The PDK used here is ASAP7 with modified .lib files: the timing, capacitance and power values were changed, while the .lef, .gds and wire RC files are unchanged. All results below are for the modified .lib, and differ from what the original PDK gives.

==> src/rtl/vga_fb_arbiter.sv <==
// Shares one single-port framebuffer RAM between a VGA pixel prefetch FIFO and a CPU port; arbitration is combinational.
// Video is urgent below LOW_WM credits and otherwise takes leftover slots; the CPU holds cpu_req until cpu_gnt.
module vga_fb_arbiter #(
  parameter int DW         = 8,
  parameter int AW         = 17,
  parameter int FB_PIXELS  = 76800,
  parameter int FIFO_DEPTH = 8,
  parameter int LOW_WM     = 3
) (
  input  logic          clk,
  input  logic          reset,
  input  logic          frame_start,
  input  logic          pix_pop,
  output logic [DW-1:0] pix_data,
  output logic          pix_valid,
  output logic          underrun,
  input  logic          cpu_req,
  input  logic          cpu_we,
  input  logic [AW-1:0] cpu_addr,
  input  logic [DW-1:0] cpu_wdata,
  output logic          cpu_gnt,
  output logic          cpu_rvalid,
  output logic [DW-1:0] cpu_rdata,
  output logic [AW-1:0] mem_addr,
  output logic          mem_we,
  output logic [DW-1:0] mem_wdata,
  input  logic [DW-1:0] mem_rdata
);

  localparam int PW = $clog2(FIFO_DEPTH);
  localparam int LW = PW + 1;
  localparam logic [AW-1:0] LAST_ADDR = AW'(FB_PIXELS - 1);
  localparam logic [LW-1:0] DEPTH_L   = LW'(FIFO_DEPTH);
  localparam logic [LW-1:0] LOW_L     = LW'(LOW_WM);

  typedef enum logic [1:0] {IDLE, FILL, DONE} state_t;

  state_t          state, state_nxt;
  logic [AW-1:0]   vaddr, vaddr_nxt, last_addr;
  logic [DW-1:0]   fifo_mem [FIFO_DEPTH];
  logic [PW-1:0]   rd_ptr, wr_ptr;
  logic [LW-1:0]   level, credits;
  logic            vid_inflight, cpu_rd_pend;
  logic [DW-1:0]   rdata_q;
  logic            vid_want, vid_urgent, vid_gnt, push, pop;

  // Credits count the in-flight read so the FIFO can never be oversubscribed.
  assign credits    = level + LW'(vid_inflight);
  assign vid_want   = reset && (state == FILL) && (credits < DEPTH_L);
  assign vid_urgent = vid_want && (credits < LOW_L);
  assign cpu_gnt    = reset && cpu_req && !vid_urgent;
  assign vid_gnt    = vid_want && !cpu_gnt;

  assign mem_addr  = cpu_gnt ? cpu_addr : (vid_gnt ? vaddr : last_addr);
  assign mem_we    = cpu_gnt && cpu_we;
  assign mem_wdata = cpu_gnt ? cpu_wdata : '0;

  // A read returning during a flush is discarded, which frees its credit.
  assign push      = vid_inflight && !frame_start;
  assign pop       = pix_pop && (level != '0) && !frame_start;
  assign pix_valid = (level != '0);
  assign pix_data  = pix_valid ? fifo_mem[rd_ptr] : '0;

  assign cpu_rvalid = cpu_rd_pend;
  assign cpu_rdata  = cpu_rd_pend ? mem_rdata : rdata_q;

  always_comb begin
    state_nxt = state;
    vaddr_nxt = vaddr;
    if (vid_gnt) begin
      if (vaddr == LAST_ADDR) state_nxt = DONE;
      else                    vaddr_nxt = vaddr + AW'(1);
    end
    if (frame_start) begin
      state_nxt = FILL;
      vaddr_nxt = '0;
    end
  end

  always_ff @(posedge clk) begin
    if (!reset) begin
      state        <= IDLE;
      vaddr        <= '0;
      last_addr    <= '0;
      vid_inflight <= 1'b0;
      cpu_rd_pend  <= 1'b0;
      rdata_q      <= '0;
      rd_ptr       <= '0;
      wr_ptr       <= '0;
      level        <= '0;
      underrun     <= 1'b0;
    end else begin
      state        <= state_nxt;
      vaddr        <= vaddr_nxt;
      last_addr    <= mem_addr;
      vid_inflight <= vid_gnt && !frame_start;
      cpu_rd_pend  <= cpu_gnt && !cpu_we;
      if (cpu_rd_pend) rdata_q <= mem_rdata;
      if (frame_start) begin
        rd_ptr   <= '0;
        wr_ptr   <= '0;
        level    <= '0;
        underrun <= 1'b0;
      end else begin
        if (push) wr_ptr <= wr_ptr + PW'(1);
        if (pop)  rd_ptr <= rd_ptr + PW'(1);
        case ({push, pop})
          2'b10:   level <= level + LW'(1);
          2'b01:   level <= level - LW'(1);
          default: ;
        endcase
        if (pix_pop && (level == '0)) underrun <= 1'b1;
      end
    end
  end

  always_ff @(posedge clk) begin
    if (push) fifo_mem[wr_ptr] <= mem_rdata;
  end

endmodule

==> config.mk <==
export PLATFORM = asap7
export DESIGN_NAME = vga_fb_arbiter
export DESIGN_NICKNAME = d
export VERILOG_FILES = /design/src/rtl/vga_fb_arbiter.sv
export SDC_FILE = /design/constraint.sdc
export NUM_CORES = 1
export LEC_CHECK = 0
export BUFFER_PORTS_ARGS = -buffer_cell BUFx2_ASAP7_75t_R
export CAP_MARGIN = 10
export CORE_ASPECT_RATIO = 0.75
export CORE_UTILIZATION = 53
export CORNER = TC
export DETAILED_ROUTE_END_ITERATION = 7
export HOLD_SLACK_MARGIN = 15.0
export PLACE_DENSITY = 0.87
export SLEW_MARGIN = 20
export SYNTH_ARGS = -nofsm -noshare
export SYNTH_HDL_FRONTEND = slang
export SYNTH_SLANG_ARGS = --single-unit
export TC_NLDM_LIB_FILES = /design/modified/asap7sc7p5t_AO_RVT_TT_nldm_211120.lib /design/modified/asap7sc7p5t_INVBUF_RVT_TT_nldm_220122.lib /design/modified/asap7sc7p5t_OA_RVT_TT_nldm_211120.lib /design/modified/asap7sc7p5t_SIMPLE_RVT_TT_nldm_211120.lib /design/modified/asap7sc7p5t_SEQ_RVT_TT_nldm_220123.lib
export TNS_END_PERCENT = 1
==> constraint.sdc <==
# times in ps, capacitances in fF
create_clock -name clk -period 290 [get_ports clk]
set_input_delay 58 -clock clk [delete_from_list [all_inputs] [get_ports clk]]
set_output_delay 58 -clock clk [all_outputs]
set_load 10 [all_outputs]
==> asap7_excerpts/config.mk <==
# Some lines of asap7/config.mk
# The design's config.mk overrides what is set with ?=.
export DONT_USE_CELLS          = *x1p*_ASAP7* *xp*_ASAP7*
export DONT_USE_CELLS          += SDF* ICG*
export MIN_ROUTING_LAYER       ?= M2
export MIN_CLK_ROUTING_LAYER   ?= M4
export MAX_ROUTING_LAYER       ?= M7
==> asap7_excerpts/tech.lef <==
# Some lines of asap7/lef/asap7_tech_1x_201209.lef
LAYER M2
  TYPE ROUTING ;
  DIRECTION HORIZONTAL ;
  WIDTH 0.018 ;
  PITCH 0.045 0.036 ;
END M2
LAYER M3
  TYPE ROUTING ;
  DIRECTION VERTICAL ;
  PITCH 0.036 ;
  WIDTH 0.018 ;
END M3
LAYER M4
  TYPE ROUTING ;
  DIRECTION HORIZONTAL ;
  PITCH 0.048 ;
  WIDTH 0.024 ;
END M4
LAYER M5
  TYPE ROUTING ;
  DIRECTION VERTICAL ;
  PITCH 0.048 ;
  WIDTH 0.024 ;
END M5
LAYER M6
  TYPE ROUTING ;
  DIRECTION HORIZONTAL ;
  PITCH 0.064 ;
  WIDTH 0.032 ;
END M6
LAYER M7
  TYPE ROUTING ;
  DIRECTION VERTICAL ;
  PITCH 0.064 ;
  WIDTH 0.032 ;
  TYPE ROUTING ;
  DIRECTION VERTICAL ;
END M7
# Some lines of asap7/lef/asap7sc7p5t_28_R_1x_220121a.lef
SITE asap7sc7p5t
  CLASS CORE ;
  SIZE 0.054 BY 0.270 ;
END asap7sc7p5t
==> asap7_excerpts/setRC.tcl <==
# Some lines of asap7/setRC.tcl
# Resistance in kohm and capacitance in fF, per um of wire. Final timing uses extracted values instead.
set_layer_rc -layer M2 -resistance 4.62311E-02 -capacitance 1.84542E-01
set_layer_rc -layer M3 -resistance 3.63251E-02 -capacitance 1.53955E-01
set_layer_rc -layer M4 -resistance 2.03083E-02 -capacitance 1.89434E-01
set_layer_rc -layer M5 -resistance 1.93005E-02 -capacitance 1.71593E-01
set_layer_rc -layer M6 -resistance 1.18619E-02 -capacitance 1.76146E-01
set_layer_rc -layer M7 -resistance 1.25311E-02 -capacitance 1.47030E-01
set_wire_rc -signal -resistance 3.23151E-02 -capacitance 1.73323E-01
set_wire_rc -clock -resistance 5.13971E-02 -capacitance 1.44549E-01
==> asap7_excerpts/modified/cells.lib <==
/* modified .lib: these are not the original PDK's values */
/* Excerpt of the modified library that the flow read. It holds, for a selection of cell families,
   the type with the most total area after synthesis (run 1). It also covers part of the worst setup
   path after synthesis (run 1). Delay tables are given for some arcs of that path, cut to the rows
   and columns near its slews and loads. Where several tables fit an arc's edges, the slowest sets
   its delay; tables that set no delay on this path are left out. The other tables are samples, cut
   to their first index points. Units and nominal conditions, the same in each file, are given once.
   Other cells, attributes and tables are omitted. */
/* /design/modified/asap7sc7p5t_AO_RVT_TT_nldm_211120.lib (modified) */
library (asap7sc7p5t_AO_RVT_TT_nldm_211120) {
  delay_model : table_lookup;
  capacitive_load_unit (1,ff);
  leakage_power_unit : "1pW";
  time_unit : "1ps";
  voltage_unit : "1V";
  nom_voltage : 0.7;
  lu_table_template (delay_template_7x7_x1) {
    variable_1 : input_net_transition;
    variable_2 : total_output_net_capacitance;
  }
  cell (AO21x1_ASAP7_75t_R) {
    area : 0.08748;
    leakage_power () {
      value : 66.7332;
    }
    pin (Y) {
      direction : output;
      function : "(A1 * A2) + (B)";
    }
    pin (A1) {
      direction : input;
      capacitance : 0.617188;
      rise_capacitance : 0.617188;
      fall_capacitance : 0.607702;
    }
    pin (A2) {
      direction : input;
      capacitance : 0.632722;
      rise_capacitance : 0.632722;
      fall_capacitance : 0.632267;
    }
    pin (B) {
      direction : input;
      capacitance : 0.633518;
      rise_capacitance : 0.626606;
      fall_capacitance : 0.633518;
    }
  }
  cell (AOI21x1_ASAP7_75t_R) {
    area : 0.11664;
    pin (Y) {
      direction : output;
      function : "(!A1 * !B) + (!A2 * !B)";
      timing () {
        related_pin : "A2";
        timing_sense : negative_unate;
        timing_type : combinational;
        cell_fall (delay_template_7x7_x1) {
          index_1 ("5, 10, 20");
          index_2 ("0.36, 0.72, 1.44");
          values ( \
            "4.44624, 5.15526, 6.54175", \
            "5.21815, 5.9562, 7.35187", \
            "6.39104, 7.23683, 8.81852" \
          );
        }
      }
    }
    pin (A1) {
      direction : input;
      capacitance : 1.2349;
      rise_capacitance : 1.2197;
      fall_capacitance : 1.2349;
    }
    pin (A2) {
      direction : input;
      capacitance : 1.06925;
      rise_capacitance : 1.06925;
      fall_capacitance : 1.06834;
    }
    pin (B) {
      direction : input;
      capacitance : 1.25915;
      rise_capacitance : 1.25915;
      fall_capacitance : 1.25696;
    }
  }
}
/* /design/modified/asap7sc7p5t_INVBUF_RVT_TT_nldm_220122.lib (modified) */
library (asap7sc7p5t_INVBUF_RVT_TT_nldm_211120) {
  lu_table_template (delay_template_7x7_x1) {
    variable_1 : input_net_transition;
    variable_2 : total_output_net_capacitance;
  }
  cell (BUFx2_ASAP7_75t_R) {
    area : 0.0729;
    leakage_power () {
      value : 96.8625;
    }
    pin (Y) {
      direction : output;
      function : "A";
    }
    pin (A) {
      direction : input;
      capacitance : 0.496879;
      rise_capacitance : 0.496879;
      fall_capacitance : 0.496834;
    }
  }
  cell (BUFx3_ASAP7_75t_R) {
    area : 0.08748;
    pin (Y) {
      direction : output;
      function : "A";
      timing () {
        related_pin : "A";
        timing_sense : positive_unate;
        timing_type : combinational;
        cell_fall (delay_template_7x7_x1) {
          index_1 ("10, 20, 40");
          index_2 ("5.76, 11.52");
          values ( \
            "18.2427, 23.2472", \
            "20.9796, 25.8571", \
            "25.8134, 30.8365" \
          );
        }
      }
    }
    pin (A) {
      direction : input;
      capacitance : 0.585519;
      rise_capacitance : 0.585519;
      fall_capacitance : 0.585496;
    }
  }
  cell (INVx1_ASAP7_75t_R) {
    area : 0.04374;
    leakage_power () {
      value : 24.0446;
    }
    pin (Y) {
      direction : output;
      function : "!A";
      timing () {
        related_pin : "A";
        timing_sense : negative_unate;
        timing_type : combinational;
        cell_rise (delay_template_7x7_x1) {
          index_1 ("5, 10, 20");
          index_2 ("0.72, 1.44, 2.88");
          values ( \
            "6.35458, 9.05395, 14.3295", \
            "8.00341, 10.6866, 15.9279", \
            "10.6657, 14.0471, 19.4714" \
          );
        }
      }
    }
    pin (A) {
      direction : input;
      capacitance : 0.595131;
      rise_capacitance : 0.595131;
      fall_capacitance : 0.594861;
    }
  }
}
/* /design/modified/asap7sc7p5t_OA_RVT_TT_nldm_211120.lib (modified) */
library (asap7sc7p5t_OA_RVT_TT_nldm_211120) {
  lu_table_template (delay_template_7x7_x1) {
    variable_1 : input_net_transition;
    variable_2 : total_output_net_capacitance;
  }
  power_lut_template (power_template_7x7_x1) {
    variable_1 : input_transition_time;
    variable_2 : total_output_net_capacitance;
  }
  cell (OA21x2_ASAP7_75t_R) {
    area : 0.10206;
    leakage_power () {
      value : 108.471;
    }
    pin (Y) {
      direction : output;
      function : "(A1 * B) + (A2 * B)";
      timing () {
        related_pin : "A2";
        timing_sense : positive_unate;
        timing_type : combinational;
        cell_fall (delay_template_7x7_x1) {
          index_1 ("10, 20");
          index_2 ("5.76, 11.52");
          values ( \
            "20.5819, 26.649", \
            "22.4803, 28.5374" \
          );
        }
      }
      internal_power () {
        related_pin : "B";
        when : "(!A1 * A2)";
        rise_power (power_template_7x7_x1) {
          index_1 ("5, 10, 20");
          index_2 ("1.44, 2.88");
          values ( \
            "0.157901, 0.165532", \
            "0.154535, 0.161936", \
            "0.150731, 0.154157" \
          );
        }
      }
    }
    pin (A1) {
      direction : input;
      capacitance : 0.671168;
      rise_capacitance : 0.662045;
      fall_capacitance : 0.671168;
    }
    pin (A2) {
      direction : input;
      capacitance : 0.707718;
      rise_capacitance : 0.706548;
      fall_capacitance : 0.707718;
    }
    pin (B) {
      direction : input;
      capacitance : 0.692911;
      rise_capacitance : 0.692911;
      fall_capacitance : 0.683784;
    }
  }
}
/* /design/modified/asap7sc7p5t_SIMPLE_RVT_TT_nldm_211120.lib (modified) */
library (asap7sc7p5t_SIMPLE_RVT_TT_nldm_211120) {
  lu_table_template (delay_template_7x7_x1) {
    variable_1 : input_net_transition;
    variable_2 : total_output_net_capacitance;
  }
  power_lut_template (power_template_7x7_x1) {
    variable_1 : input_transition_time;
    variable_2 : total_output_net_capacitance;
  }
  cell (AND3x1_ASAP7_75t_R) {
    area : 0.08748;
    leakage_power () {
      value : 55.418;
    }
    pin (Y) {
      direction : output;
      function : "(A * B * C)";
      timing () {
        related_pin : "A";
        timing_sense : positive_unate;
        timing_type : combinational;
        cell_rise (delay_template_7x7_x1) {
          index_1 ("5, 10, 20");
          index_2 ("0.72, 1.44");
          values ( \
            "14.018, 16.4388", \
            "14.8474, 17.2984", \
            "16.6817, 19.0622" \
          );
        }
      }
    }
    pin (A) {
      direction : input;
      capacitance : 0.802067;
      rise_capacitance : 0.801179;
      fall_capacitance : 0.802067;
    }
    pin (B) {
      direction : input;
      capacitance : 0.7521;
      rise_capacitance : 0.7521;
      fall_capacitance : 0.735897;
    }
    pin (C) {
      direction : input;
      capacitance : 0.751114;
      rise_capacitance : 0.751114;
      fall_capacitance : 0.733417;
    }
  }
  cell (FAx1_ASAP7_75t_R) {
    area : 0.20412;
    leakage_power () {
      value : 89.1194;
    }
    pin (CON) {
      direction : output;
      function : "(!A * !B) + (!A * !CI) + (!B * !CI)";
      timing () {
        related_pin : "A";
        timing_sense : negative_unate;
        timing_type : combinational;
        cell_rise (delay_template_7x7_x1) {
          index_1 ("5, 10");
          index_2 ("0.72, 1.44");
          values ( \
            "12.629, 16.3337", \
            "13.681, 17.421" \
          );
        }
      }
    }
    pin (SN) {
      direction : output;
      function : "(A * B * !CI) + (A * !B * CI) + (!A * B * CI) + (!A * !B * !CI)";
    }
    pin (A) {
      direction : input;
      capacitance : 1.75388;
      rise_capacitance : 1.75036;
      fall_capacitance : 1.75388;
    }
    pin (B) {
      direction : input;
      capacitance : 1.91684;
      rise_capacitance : 1.91603;
      fall_capacitance : 1.91684;
    }
    pin (CI) {
      direction : input;
      capacitance : 1.43468;
      rise_capacitance : 1.43261;
      fall_capacitance : 1.43468;
    }
  }
  cell (NAND2x1_ASAP7_75t_R) {
    area : 0.08748;
    leakage_power () {
      value : 44.7054;
    }
    pin (Y) {
      direction : output;
      function : "(!A) + (!B)";
      timing () {
        related_pin : "A";
        timing_sense : negative_unate;
        timing_type : combinational;
        cell_rise (delay_template_7x7_x1) {
          index_1 ("5, 10, 20");
          index_2 ("5.76, 11.52, 23.04");
          values ( \
            "18.9624, 33.095, 61.3063", \
            "20.0795, 34.2335, 62.3844", \
            "22.3557, 36.508, 64.6375" \
          );
        }
      }
      internal_power () {
        related_pin : "B";
        rise_power (power_template_7x7_x1) {
          index_1 ("5, 10");
          index_2 ("0.72, 1.44, 2.88");
          values ( \
            "0.157055, 0.163302, 0.168363", \
            "0.150876, 0.155771, 0.161433" \
          );
        }
      }
    }
    pin (A) {
      direction : input;
      capacitance : 1.11891;
      rise_capacitance : 1.11891;
      fall_capacitance : 1.07799;
    }
    pin (B) {
      direction : input;
      capacitance : 1.11907;
      rise_capacitance : 1.11739;
      fall_capacitance : 1.11907;
    }
  }
  cell (NOR2x1_ASAP7_75t_R) {
    area : 0.08748;
    leakage_power () {
      value : 36.1076;
    }
    pin (Y) {
      direction : output;
      function : "(!A * !B)";
      timing () {
        related_pin : "A";
        timing_sense : negative_unate;
        timing_type : combinational;
        cell_rise (delay_template_7x7_x1) {
          index_1 ("5, 10");
          index_2 ("0.72, 1.44, 2.88");
          values ( \
            "8.26157, 10.759, 15.6791", \
            "9.60001, 12.1172, 17.0628" \
          );
        }
      }
    }
    pin (A) {
      direction : input;
      capacitance : 1.37186;
      rise_capacitance : 1.32033;
      fall_capacitance : 1.37186;
    }
    pin (B) {
      direction : input;
      capacitance : 1.39354;
      rise_capacitance : 1.39354;
      fall_capacitance : 1.39015;
    }
  }
  cell (OR3x1_ASAP7_75t_R) {
    area : 0.08748;
    leakage_power () {
      value : 63.2234;
    }
    pin (Y) {
      direction : output;
      function : "(A) + (B) + (C)";
    }
    pin (A) {
      direction : input;
      capacitance : 0.780792;
      rise_capacitance : 0.780792;
      fall_capacitance : 0.778024;
    }
    pin (B) {
      direction : input;
      capacitance : 0.730042;
      rise_capacitance : 0.715101;
      fall_capacitance : 0.730042;
    }
    pin (C) {
      direction : input;
      capacitance : 0.730419;
      rise_capacitance : 0.714084;
      fall_capacitance : 0.730419;
    }
  }
  cell (OR4x1_ASAP7_75t_R) {
    area : 0.10206;
    pin (Y) {
      direction : output;
      function : "(A) + (B) + (C) + (D)";
      timing () {
        related_pin : "D";
        timing_sense : positive_unate;
        timing_type : combinational;
        cell_fall (delay_template_7x7_x1) {
          index_1 ("10, 20");
          index_2 ("0.72, 1.44, 2.88");
          values ( \
            "36.9309, 40.9079, 47.3739", \
            "38.758, 42.7555, 49.2208" \
          );
        }
      }
    }
    pin (A) {
      direction : input;
      capacitance : 0.786951;
      rise_capacitance : 0.786951;
      fall_capacitance : 0.782097;
    }
    pin (B) {
      direction : input;
      capacitance : 0.728449;
      rise_capacitance : 0.714218;
      fall_capacitance : 0.728449;
    }
    pin (C) {
      direction : input;
      capacitance : 0.723066;
      rise_capacitance : 0.708878;
      fall_capacitance : 0.723066;
    }
    pin (D) {
      direction : input;
      capacitance : 0.748746;
      rise_capacitance : 0.732325;
      fall_capacitance : 0.748746;
    }
  }
  cell (XNOR2x2_ASAP7_75t_R) {
    area : 0.16038;
    leakage_power () {
      value : 94.6148;
    }
    pin (Y) {
      direction : output;
      function : "(A * B) + (!A * !B)";
      timing () {
        related_pin : "B";
        timing_sense : positive_unate;
        timing_type : combinational;
        when : "A";
        cell_fall (delay_template_7x7_x1) {
          index_1 ("20, 40, 80");
          index_2 ("1.44, 2.88");
          values ( \
            "22.9628, 25.7563", \
            "26.522, 29.3079", \
            "32.0546, 34.996" \
          );
        }
      }
    }
    pin (A) {
      direction : input;
      capacitance : 1.22555;
      rise_capacitance : 1.22018;
      fall_capacitance : 1.22555;
    }
    pin (B) {
      direction : input;
      capacitance : 1.18484;
      rise_capacitance : 1.18484;
      fall_capacitance : 1.05307;
    }
  }
}
/* /design/modified/asap7sc7p5t_SEQ_RVT_TT_nldm_220123.lib (modified) */
library (asap7sc7p5t_SEQ_RVT_TT_nldm_220123) {
  lu_table_template (delay_template_7x7) {
    variable_1 : input_net_transition;
    variable_2 : total_output_net_capacitance;
  }
  power_lut_template (passive_power_template_7x1) {
    variable_1 : input_transition_time;
  }
  cell (DFFHQNx1_ASAP7_75t_R) {
    area : 0.2916;
    leakage_power () {
      value : 101.084;
    }
    pin (QN) {
      direction : output;
      function : "IQN";
      timing () {
        related_pin : "CLK";
        timing_sense : non_unate;
        timing_type : rising_edge;
        cell_fall (delay_template_7x7) {
          index_1 ("5, 10");
          index_2 ("0.72, 1.44, 2.88");
          values ( \
            "44.4886, 49.6165, 57.766", \
            "46.1926, 51.3192, 59.4694" \
          );
        }
      }
    }
    pin (CLK) {
      direction : input;
      capacitance : 0.550694;
      rise_capacitance : 0.550382;
      fall_capacitance : 0.550694;
      internal_power () {
        when : "(!D * !QN)";
        fall_power (passive_power_template_7x1) {
          index_1 ("5, 10");
          values ( \
            "0.384471, 0.382171" \
          );
        }
      }
    }
    pin (D) {
      direction : input;
      capacitance : 0.648234;
      rise_capacitance : 0.648234;
      fall_capacitance : 0.644619;
    }
    ff (IQN,IQNN) {
      clocked_on : "CLK";
      next_state : "!D";
    }
  }
}
(results with the modified .lib)
# --- Cells and area after synthesis (run 1), for the excerpt's cell types ---
synth_cells_by_type:
  columns: ["cell_type", "n", "total_area_um2"]
  rows:
  - ["DFFHQNx1", 124, 36.158]
  - ["NAND2x1", 103, 9.010]
  - ["OA21x2", 60, 6.124]
  - ["BUFx2", 60, 4.374]
  - ["AND3x1", 45, 3.937]
  - ["INVx1", 81, 3.543]
  - ["OR3x1", 36, 3.149]
  - ["NOR2x1", 35, 3.062]
  - ["AO21x1", 34, 2.974]
  - ["AOI21x1", 19, 2.216]
  - ["XNOR2x2", 6, 0.962]
  - ["OR4x1", 7, 0.714]
  - ["BUFx3", 5, 0.437]
  - ["FAx1", 1, 0.204]
  - ["types not in the excerpt (17)", 135, 16.315]
  - ["total", 751, 93.181]

# --- Cell delays on the worst setup path before layout (run 1) ---
# No wires, ideal clock.
synth_path_start:
  kind: "register to output"
  launch_clk_at_ps: 0.0
synth_path_arcs:
  columns: ["cell_type", "arc", "edge_in_out", "input_transition_ps", "fanout", "output_load_fF", "arc_delay_ps", "out_arrival_ps"]
  rows:
  - ["DFFHQNx1", "CLK->QN", "rise->fall", 0.0, 1, 0.59, 41.8, 41.8]
  - ["BUFx3", "A->Y", "fall->fall", 17.2, 8, 7.22, 21.5, 63.3]
  - ["OR4x1", "D->Y", "fall->fall", 15.5, 2, 2.11, 44.9, 108.2]
  - ["XNOR2x2", "B->Y", "fall->fall", 23.1, 3, 2.85, 26.3, 134.5]
  - ["BUFx3", "A->Y", "fall->fall", 13.1, 10, 7.34, 20.4, 154.9]
  - ["NAND2x1", "A->Y", "fall->rise", 15.7, 8, 8.60, 28.4, 183.3]
  - ["BUFx6f", "A->Y", "rise->rise", 50.9, 10, 10.69, 24.6, 207.8]
  - ["AOI21x1", "A2->Y", "rise->fall", 15.7, 2, 1.33, 8.0, 215.8]
  - ["OA21x2", "A2->Y", "fall->fall", 11.2, 1, 10.00, 25.3, 241.1]
synth_capture:
  t_arrival_ps: 241.1
  required_ps: 232.0
  slack_ps: -9.1

(results with the modified .lib)
==> key figures, run 1 <==
Outcome
  • Outcome: complete, but fails checks
  • Violated checks: negative setup slack

Finish
  • Commonest cells after routing, fill and taps aside: DFFHQNx1_ASAP7_75t_R, NAND2x1_ASAP7_75t_R, INVx1_ASAP7_75t_R
  • Most common cell after layout, fill and taps aside: DFFHQNx1_ASAP7_75t_R
  • Diode insertion count for antenna repair: 0
  • NumNets Final: 874
  • Fill cell count: 744
  • Area added between synthesis and finish: 18.1%
  • Number of cells in the finished layout apart from fillers: 931
  • Proportion of layout cells with a drive suffix above 1: 0.394

Global routing
  • Maximum number of pins on one net before global-route repair: 30
  • Global-route wire length before repair: 2.93 mm
  • Number of global-route vias before repair: 5971
  • Total global routing track utilization: 0.0979
  • GRT overflow: 0

STA
  • Final clock period utilization by the worst path: 1.16
  • Final-report hold violation count: 0
  • Highest Clock Rate: 2980 MHz
  • Pins over their slew limit: 0
  • Hold slack final: 19.1 ps
  • Sum of negative setup slack: -1235 ps
  • Max transition margin: 0.638
  • Worst Tran Pin Value: 116 ps
  • RSZ-0062 raised after global routing: true
  • Post-route clock skew: 5.29 ps
  • Finish-stage setup viols: 35
  • Worst Setup Slack, final: -45.8 ps
  • Post-route minimum period: 336 ps

Detailed routing
  • Starting DRT DRC Count: 230
  • Via count of the routed design: 6669
  • Wire length the detailed router placed on M2: 728 um
  • Drt first pass iters: 4
  • M3 layer wire length in the routed design: 800 um
  • Post-route antenna net violation count: 0
  • Remaining design rule violation count: 0
  • Vias/cell: 7.16
  • Routed WL: 1.82 mm
  • DR WL/cell: 1.95 um
  • M4 wire len: 254 um
  • Top sig layer: M5

Synth
  • Cell types occupying the most area after synthesis: DFFHQNx1_ASAP7_75t_R, NAND2x1_ASAP7_75t_R, OA21x2_ASAP7_75t_R, OA211x2_ASAP7_75t_R, BUFx2_ASAP7_75t_R
  • Count of unique library cells instantiated by Yosys: 31
  • Cell area after synthesis: 93.2 um^2
  • Synth Net Count: 791
  • Top-area cell type share of the netlist area: 0.388
  • Post-synth top area cell: DFFHQNx1_ASAP7_75t_R
  • #FFs+latches synth: 124
  • Synthesized instance count: 751
  • Syn avg cell area: 0.124 um^2
  • Register area share after synthesis: 0.388
  • Count of synthesis-stage warnings from yosys: 1

Die
  • Number of standard-cell rows in the floorplan: 42
  • I/O pins: 85
  • Starting density of the core: 0.538
  • Overall die width: 17.3 um
  • Total die area: 233 um^2
  • Core Box Area: 173 um^2
  • Die boundary height: 13.5 um

Place
  • Placed cells: 891
  • Half-perimeter wire length of the detailed placement result: 1.23 mm
  • # port buffers: 84
  • Routability Congestion: 0.552
  • Worst Setup Slack post-DPL: 9.64 ps

Flow run
  • Number of max-cap violations: 0

CTS
  • Clock H-tree levels: 4
  • Clock latency of the later-clocked register in the worst-skew pair: 61 ps
  • Max Buffers Root-to-Sink: 2
  • Number of buffers inserted during clock tree synthesis: 17
  • Clock tree from TritonCTS: done
  • Root buffer selected by CTS: BUFx4_ASAP7_75t_R
  • Count of clock tree sinks: 124
  • Clk pin slew, worst setup/hold paths: 12 ps

Worst setup path
  • Max FO, Critical Path: 5
  • WP data arrival: 278 ps
  • Type of element launching the critical path: flop
  • Nature of the critical path endpoint: output pin
  • CP Class: reg -> out
  • Required time of the worst setup path: 232 ps

Pwr
  • Leakage component of the power: 65.5 nW
  • Power per Cell Area: 9860 nW/um^2
  • Maximum vdd drop: 4120 uV

Min path
  • Worst Hold Class: in -> reg
-- report_power, final --
group	switching, mW	leakage [nW]	internal [mW]
registers	0.0147	11.9	0.361
clock network	0.236	5.71	0.260
logic	0.131	47.9	0.0807
total	0.383	65.5	0.702
-- routing by layer --
layer | global-route usage | up-vias
M1 | - | 2663
M2 | 0.238 | 3533
M3 | 0.175 | 429
M4 | 0.0438 | 44
M5 | 0.0235 | 0
M6 | 0 | 0
M7 | 0 | -
-- state kept, by name, indices dropped and copies added, names as in the netlist, named ones only --
register / flops
vaddr: 17
state: 2
wr_ptr: 3
vid_inflight: 1
underrun: 1
level: 4
cpu_rvalid: 1
fifo_mem: 64
rd_ptr: 3
last_addr: 17
rdata_q: 8
-- critical path, cell delays in order (launching register included) --
cell and delay, ps:
DFFHQNx1_ASAP7_75t_R 52, OR4x1_ASAP7_75t_R 47, XNOR2x2_ASAP7_75t_R 31, BUFx6f_ASAP7_75t_R 16
NAND2x2_ASAP7_75t_R 8, BUFx4f_ASAP7_75t_R 17, AOI21x1_ASAP7_75t_R 9, OA21x2_ASAP7_75t_R 15
BUFx6f_ASAP7_75t_R 16
-- worst paths after layout --
path | cells after the start | startpoint | endpoint | slack, ps
min | 2 | mem_rdata[4] | fifo_mem[7][4] | 19
max reg2reg | 5 | vaddr[5] | vaddr[7] | 14
min reg2reg | 2 | fifo_mem[3][2] | fifo_mem[3][2] | 55
max | 8 | level[2] | mem_addr[6] | -46
-- cell usage after synthesis --
master,number
FAx1_ASAP7_75t_R,1
AO31x2_ASAP7_75t_R,7
OR4x1_ASAP7_75t_R,7
NOR3x1_ASAP7_75t_R,4
AOI211x1_ASAP7_75t_R,1
DFFHQNx1_ASAP7_75t_R,124
BUFx2_ASAP7_75t_R,60
OA31x2_ASAP7_75t_R,2
OA21x2_ASAP7_75t_R,60
XNOR2x2_ASAP7_75t_R,6
OAI21x1_ASAP7_75t_R,12
AO21x1_ASAP7_75t_R,34
AO32x1_ASAP7_75t_R,1
INVx1_ASAP7_75t_R,81
OR3x1_ASAP7_75t_R,36
BUFx6f_ASAP7_75t_R,4
XOR2x2_ASAP7_75t_R,3
AND4x1_ASAP7_75t_R,4
AOI21x1_ASAP7_75t_R,19
NAND3x1_ASAP7_75t_R,2
AND2x2_ASAP7_75t_R,29
OA211x2_ASAP7_75t_R,51
AND3x1_ASAP7_75t_R,45
AOI22x1_ASAP7_75t_R,1
NAND2x1_ASAP7_75t_R,103
OR5x1_ASAP7_75t_R,1
AO221x1_ASAP7_75t_R,1
AND5x1_ASAP7_75t_R,6
BUFx3_ASAP7_75t_R,5
OR2x2_ASAP7_75t_R,6
NOR2x1_ASAP7_75t_R,35
-- logic make-up (layout without fill, tap and decap cells) --
kind of cell             after synthesis  in the layout  share of synthesized area
buffers and inverters                150            246                     0.0959
adder cells (fa/ha/maj)                1              1                    0.00219
AO/OA/AOI/OAI                        189            189                      0.229
flip-flops                           124            124                      0.388
XOR/XNOR                               9              9                     0.0155
AND/OR/NAND/NOR                      278            278                      0.270
-- cell type report --
cell class                 count  area [um^2]  area share
clock buffer                  25         5.00      0.0455
clock inverter                 7        0.889     0.00808
inverter                      81         3.56      0.0323
multi-input combinational    477         48.2       0.438
sequential                   124         36.2       0.329
timing repair buffer         133         13.7       0.125
tap                           84         2.45      0.0223
-- per-stage QoR --
stage | power, mW | area [um^2] | util
final | 1.08 | 110 | 0.635
after global routing | 1.11 | 110 | 0.635
after CTS | 1.08 | 109 | 0.631
after detailed placement | 0.577 | 100 | 0.580
after global placement | 0.576 | 100 | 0.580
after floorplan | 0.547 | 93.3 | -
-- what timing repair did --
action	4_1_cts	5_1_grt
setup buffers	4	2
endpoints found under the setup margin	36	36
resized for setup	94	14
cloned	1	0
pin swaps	8	6
hold endpoints to repair	1	0
hold buffers	1	0
Note: power is estimated with default switching activity, not from simulation.
==> run 2, diff against run 1 <==
Settings changed: CORE_ASPECT_RATIO 0.75 to unset, PLACE_DENSITY 0.87 to 0.78.
(results with the modified .lib)
==> key figures, run 2 (synthesis results as in run 1) <==
Finish
  • NumNets Final: 871 (-0.34%)
  • Biggest regs: fifo_mem: 64 flops, last_addr: 17 flops, vaddr: 17 flops
  • Register with the highest flop count: fifo_mem
  • Proportion of layout cells with a drive suffix above 1: 0.399 (+0.00424)
  • Most common cell after layout, fill and taps aside: DFFHQNx1_ASAP7_75t_R
  • Area added between synthesis and finish: 18.5%
  • Diode insertion count for antenna repair: 0 (unchanged)
  • Fill cell count: 814 (+9.4%)
  • Number of cells in the finished layout apart from fillers: 939 (+0.86%)
  • Flip-flop count of the largest register, all copies and words added: 64 (unchanged)
  • Post-Route Utilization: 0.644 (+0.00927)
  • Commonest cells after routing, fill and taps aside: DFFHQNx1_ASAP7_75t_R, NAND2x1_ASAP7_75t_R, INVx1_ASAP7_75t_R

Detailed routing
  • Top sig layer: M5
  • Routed WL: 1.81 mm (-0.66%)
  • Post-route antenna net violation count: 0 (unchanged)
  • Remaining design rule violation count: 0 (unchanged)
  • M3 layer wire length in the routed design: 925 um (+16%)
  • Drt first pass iters: 5 (+1)
  • Wire length the detailed router placed on M2: 663 um (-8.9%)
  • Vias/cell: 7.03 (-1.9%)
  • Via count of the routed design: 6601 (-1.0%)
  • DR WL/cell: 1.93 um (-1.5%)
  • M4 wire len: 174 um (-31%)
  • Starting DRT DRC Count: 146 (-37%)

Global routing
  • Global-route wire length before repair: 2.96 mm (+0.82%)
  • Number of global-route vias before repair: 6367 (+6.6%)
  • Total global routing track utilization: 0.0984 (+0.000493)
  • Maximum number of pins on one net before global-route repair: 44 (+47%)
  • GRT overflow: 0 (unchanged)

CTS
  • Clock tree from TritonCTS: done
  • Max Buffers Root-to-Sink: 2 (unchanged)
  • Root buffer selected by CTS: BUFx4_ASAP7_75t_R
  • Clock latency of the later-clocked register in the worst-skew pair: 59 ps (-2 ps)
  • Clock H-tree levels: 4 (unchanged)
  • Clk pin slew, worst setup/hold paths: 11 ps (about the same)
  • Number of buffers inserted during clock tree synthesis: 17 (unchanged)
  • Count of clock tree sinks: 124 (unchanged)

Min path
  • Hold-critical path endpoint: state[0]
  • Cell depth of the worst min-delay path: 2 (unchanged)
  • Worst Hold Class: in -> reg
  • Hold path start: frame_start

Pwr
  • Clk network pwr share: 0.447 (-0.011)
  • Leakage component of the power: 64.9 nW (-0.93%)
  • Switching portion of total power: 0.355 (+0.00235)
  • Power share of the combinational group: 0.202 (+0.006)
  • Overall power consumption: 1.07 mW (-1.3%)
  • Maximum vdd drop: 2970 uV (-28%)
  • Internal Dissipation: 0.690 mW (-1.7%)
  • Proportion of power drawn by flip-flops and latches: 0.351 (+0.004)
  • Power per Cell Area: 9690 nW/um^2 (-1.7%)
  • Net switching power: 0.380 mW (-0.68%)

STA
  • Final clock period utilization by the worst path: 1.15 (-0.00885)
  • Highest Clock Rate: 3000 MHz (+0.77%)
  • Final-report hold violation count: 0 (unchanged)
  • Finish-stage setup viols: 35 (unchanged)
  • Max transition margin: 0.619 (-0.0189)
  • Pins over their slew limit: 0 (unchanged)
  • Hold slack final: 20.0 ps (+0.913 ps)
  • Worst Setup Slack, final: -43.2 ps (+2.57 ps)
  • Worst Tran Pin Value: 122 ps (+6.06 ps)
  • Post-route clock skew: 3.35 ps (-1.94 ps)
  • RSZ-0062 raised after global routing: true
  • Post-route minimum period: 333 ps (-2.57 ps)

Worst setup path
  • Type of element launching the critical path: flop
  • Nature of the critical path endpoint: output pin
  • Register-to-register setup slack: 21 ps (+7 ps)
  • Logic depth of the worst register-to-register path: 8 (+3)
  • Startpoint of the worst register-to-register path: vid_inflight
  • WP data arrival: 275 ps (-3 ps)
  • CP Class: reg -> out
  • Required time of the worst setup path: 232 ps (about the same)
  • Max FO, Critical Path: 8 (+3)
  • FF-to-FF End: vaddr[0]

Flow run
  • Number of max-cap violations: 0 (unchanged)

Die
  • Core Box Area: 171 um^2 (-1.1%)
  • I/O pins: 85 (unchanged)
  • Number of standard-cell rows in the floorplan: 48 (+14%)
  • Starting density of the core: 0.543 (+0.00576)
  • Die boundary height: 15.3 um (+13%)
  • Total die area: 233 um^2 (-0.24%)
  • Overall die width: 15.3 um (-12%)

Place
  • Worst Setup Slack post-DPL: 8.56 ps (-1.08 ps)
  • Routability Congestion: 0.578 (+4.6%)
  • # port buffers: 84 (unchanged)
  • Placed cells: 898 (+0.79%)
  • Half-perimeter wire length of the detailed placement result: 1.28 mm (+4.8%)

Outcome
  • Violated checks: negative setup slack
  • Outcome: complete, but fails checks
[run 2: changes by cell type in the layout (fill, tap and decap cells not counted), sizes merged]
cell / change
INV: +2
BUF: -6
[run 2: per-layer routing]
metal  track usage  up-vias
M1               -     2657
M2           0.210     3555
M3           0.203      343
M4          0.0364       46
M5          0.0290        0
M6               0        0
M7               0        -
[run 2: worst max-delay path: stages, from the launching register on]
cell and delay [ps]:
DFFHQNx1_ASAP7_75t_R 52, OR4x1_ASAP7_75t_R 48, XNOR2x2_ASAP7_75t_R 35, BUFx6f_ASAP7_75t_R 19
AND3x1_ASAP7_75t_R 19, AOI21x1_ASAP7_75t_R 8, OA21x2_ASAP7_75t_R 15, BUFx6f_ASAP7_75t_R 16
[run 2: worst max path at each step]
| stage | to | cells after the start | start |
|---|---|---|---|
| finish | mem_addr[11] | 7 | vid_inflight |
| global route | mem_addr[14] | 7 | vid_inflight |
| global placement | mem_addr[12] | 7 | level[2] |
| floorplan | mem_addr[13] | 8 | level[2] |
| detailed placement | mem_addr[12] | 7 | level[2] |
| CTS | mem_addr[1] | 7 | vid_inflight |
[run 2: metrics by stage]
stage          TNS (ps)  cell area (um^2)
2_1_floorplan     -46.3              93.3
3_3_place_gp          0               100
3_5_place_dp          0               100
4_1_cts           -1245               110
5_1_grt           -1523               110
6_report          -1292               110
[run 2: power groups by stage]
stage	sequential [mW]	combinational (mW)	clock (mW)
after floorplan	0.383	0.164	0
after global routing	0.377	0.223	0.500
after detailed placement	0.384	0.194	0
final	0.376	0.216	0.479
after global placement	0.384	0.193	0
after CTS	0.376	0.213	0.483
[run 2: final cells by class]
| class | instances | area (um^2) | share of cell area |
|---|---|---|---|
| repair buffers | 130 | 13.4 | 0.122 |
| well taps | 96 | 2.80 | 0.0253 |
| inverters | 81 | 3.57 | 0.0323 |
| flip-flops and latches | 124 | 36.2 | 0.328 |
| multi-input cells | 477 | 48.8 | 0.442 |
| clock inverters | 9 | 1.02 | 0.00924 |
| clock buffers | 22 | 4.62 | 0.0419 |
[run 2: what timing repair did]
action,4_1_cts,5_1_grt
setup buffers,6,2
endpoints found under the setup margin,36,36
pin swaps,15,4
hold endpoints to repair,1,0
hold buffers,1,0
resized for setup,96,15
cloned,1,0
==> run 3, diff against run 2 <==
Settings changed: ABC_AREA set to 1, CTS_CLUSTER_DIAMETER set to 15.
(results with the modified .lib)
==> key figures, run 3 <==
Outcome
  • Outcome: complete, but fails checks
  • Violated checks: negative setup slack

Detailed routing
  • Wire length the detailed router placed on M2: 641 um (-3.3%)
  • DR WL/cell: 1.98 um (+3.0%)
  • Post-route antenna net violation count: 0 (unchanged)
  • Drt first pass iters: 4 (-1)
  • M4 wire len: 156 um (-10%)
  • Remaining design rule violation count: 0 (unchanged)
  • Vias/cell: 6.87 (-2.3%)
  • M3 layer wire length in the routed design: 952 um (+2.9%)
  • Routed WL: 1.82 mm (+0.83%)
  • Via count of the routed design: 6315 (-4.3%)
  • Starting DRT DRC Count: 129 (-12%)

STA
  • Final clock period utilization by the worst path: 1.12 (-0.0269)
  • Finish-stage setup viols: 28 (-20%)
  • Worst Setup Slack, final: -35.4 ps (+7.81 ps)
  • Sum of negative setup slack: -757 ps (+535 ps)
  • RSZ-0062 raised after global routing: true
  • Final-report hold violation count: 0 (unchanged)
  • Post-route minimum period: 325 ps (-7.81 ps)
  • Max transition margin: 0.757 (+0.138)
  • Highest Clock Rate: 3070 MHz (+2.4%)
  • Hold slack final: 19.8 ps (-0.176 ps)
  • Worst Tran Pin Value: 77.6 ps (-44.3 ps)
  • Post-route clock skew: 4.45 ps (+1.10 ps)
  • Pins over their slew limit: 0 (unchanged)

CTS
  • Clock tree from TritonCTS: done
  • Max Buffers Root-to-Sink: 2 (unchanged)
  • Number of buffers inserted during clock tree synthesis: 17 (unchanged)
  • Count of clock tree sinks: 124 (unchanged)
  • Clk pin slew, worst setup/hold paths: 10 ps (about the same)
  • Clock latency of the later-clocked register in the worst-skew pair: 59 ps (about the same)
  • Root buffer selected by CTS: BUFx4_ASAP7_75t_R
  • Clock H-tree levels: 4 (unchanged)

Pwr
  • Maximum vdd drop: 3650 uV (+23%)
  • Overall power consumption: 1.05 mW (-1.7%)
  • Leakage component of the power: 67.2 nW (+3.6%)
  • Power per Cell Area: 9760 nW/um^2 (+0.71%)

Global routing
  • Maximum number of pins on one net before global-route repair: 37 (-16%)
  • Total global routing track utilization: 0.101 (+0.00214)
  • GRT overflow: 0 (unchanged)
  • Number of global-route vias before repair: 6239 (-2.0%)
  • Global-route wire length before repair: 2.94 mm (-0.71%)

Synth
  • Syn avg cell area: 0.125 um^2 (+0.34%)
  • Synth Net Count: 767 (-3.0%)
  • Async set or reset register ratio after synthesis: 0 (unchanged)
  • Commonest cells in the netlist: DFFHQNx1_ASAP7_75t_R, AO21x1_ASAP7_75t_R, NAND2x1_ASAP7_75t_R
  • Count of synthesis-stage warnings from yosys: 1 (unchanged)
  • Post-synth top flop: DFFHQNx1_ASAP7_75t_R
  • #FFs+latches synth: 124 (unchanged)
  • Cell area after synthesis: 90.5 um^2 (-2.9%)
  • Top-area cell type share of the netlist area: 0.399 (+0.0114)
  • Synthesized instance count: 727 (-3.2%)
  • Most repeated cell in the gate-level netlist after synthesis: DFFHQNx1_ASAP7_75t_R
  • Count of unique library cells instantiated by Yosys: 28 (-9.7%)
  • Post-synth top area cell: DFFHQNx1_ASAP7_75t_R
  • Register area share after synthesis: 0.399 (+0.0114)
  • Cell types occupying the most area after synthesis: DFFHQNx1_ASAP7_75t_R, AO21x1_ASAP7_75t_R, OA21x2_ASAP7_75t_R, NAND2x1_ASAP7_75t_R, AND2x2_ASAP7_75t_R

Place
  • Worst Setup Slack post-DPL: 7.06 ps (-1.50 ps)
  • Routability Congestion: 0.571 (-1.1%)
  • Half-perimeter wire length of the detailed placement result: 1.24 mm (-3.4%)
  • Placed cells: 883 (-1.7%)
  • # port buffers: 84 (unchanged)

Finish
  • Biggest regs: fifo_mem: 64 flops, last_addr: 17 flops, vaddr: 17 flops
  • Commonest cells after routing, fill and taps aside: DFFHQNx1_ASAP7_75t_R, AO21x1_ASAP7_75t_R, NAND2x1_ASAP7_75t_R
  • Diode insertion count for antenna repair: 0 (unchanged)
  • Area added between synthesis and finish: 19.0%
  • Number of cells in the finished layout apart from fillers: 919 (-2.1%)
  • NumNets Final: 852 (-2.2%)
  • Proportion of layout cells with a drive suffix above 1: 0.406 (+0.00726)
  • Flip-flop count of the largest register, all copies and words added: 64 (unchanged)
  • Register with the highest flop count: fifo_mem
  • Most common cell after layout, fill and taps aside: DFFHQNx1_ASAP7_75t_R

Worst setup path
  • Largest incremental delay on the critical path: 64 ps (+12 ps)
  • Logic depth of the worst register-to-register path: 13 (+5)
  • Required time of the worst setup path: 232 ps (about the same)
  • Nature of the critical path endpoint: output pin
  • Worst path cell trace: BUFx6f, NOR2x2, NAND3x1, AOI21x1, BUFx4, NAND2x1, OA21x2, AO21x1, BUFx6f
  • Startpoint of the worst register-to-register path: level[2]
  • Max FO, Critical Path: 18 (+10)
  • Type of element launching the critical path: flop
  • Most frequent cell on the critical path: BUFx6f_ASAP7_75t_R
  • WP data arrival: 267 ps (-8 ps)
  • CP Class: reg -> out
  • Register-to-register setup slack: 27 ps (+6 ps)
  • CP max-delay cell: DFFHQNx2_ASAP7_75t_R
  • Launching element of the worst setup path: level[2]

Min path
  • Cell depth of the worst min-delay path: 2 (unchanged)
  • Worst Hold Class: in -> reg
  • Hold path start: reset

Die
  • Overall die width: 15.1 um (-1.3%)
  • I/O pins: 85 (unchanged)
  • Die boundary height: 15.1 um (-1.3%)
  • Starting density of the core: 0.537 (-0.00680)
  • Core Box Area: 169 um^2 (-1.6%)
  • Number of standard-cell rows in the floorplan: 48 (unchanged)
  • Total die area: 227 um^2 (-2.5%)

Flow run
  • Number of max-cap violations: 0 (unchanged)
==> run 3: routing by layer <==
layer	global-route usage	part of all wire	vias to the layer above
M7	0	0	-
M6	0	0	0
M5	0.0310	0.040	0
M4	0.0383	0.086	89
M3	0.217	0.52	309
M2	0.201	0.35	3369
M1	-	-	2548
==> run 3: cell families after synthesis <==
group	Yosys count	share of synthesized area
AOI/OAI and AO/OA	257	0.279
adders and majority gates	1	0.00226
buffers and inverters	112	0.0828
DFF	124	0.399
and+or+nand+nor	233	0.237
==> run 3: timing repair <==
action                                  CTS  global route
gates resized for setup                 101             2
endpoints found under the setup margin   34            38
hold buffers                              1             1
pin swaps                                 1             2
hold endpoints to repair                  1             1
setup buffers                             3             0
cloned                                    0             1
==> run 3: path summary, 6_finish.rpt <==
kind | endpoint
min reg2reg | fifo_mem[1][0]
max | mem_addr[1]
min | state[0]
max reg2reg | level[2]
==> run 3: area by class of cell <==
cell class,count,area (um^2)
Inverter,56,2.83
Clock buffer,25,5.06
Timing Repair Buffer,122,13.1
Sequential cell,124,36.2
Tap cell,96,2.80
Clock inverter,5,0.394
Fill cell,801,60.9
Multi-Input combinational cell,491,47.4
==> run 3: critical path: cells and delay by family (launching register included) <==
family | cells | cell delay, ps
AO/OA/AOI/OAI | 3 | 41
AND/OR/NAND/NOR | 3 | 26
buffers and inverters | 3 | 71
flip-flops | 1 | 64
==> run 3: power breakdown <==
group / switching, mW / internal (mW)
Sequential: 0.00941 / 0.360
Clock: 0.221 / 0.257
Combinational: 0.128 / 0.0761
Total: 0.358 / 0.693
==> run 3: per-stage QoR <==
step                      instance area [um^2]  utilization
after floorplan                           91.1            -
after global placement                    98.3        0.583
after detailed placement                  98.3        0.583
after CTS                                  108        0.638
after global routing                       108        0.639
final                                      108        0.639
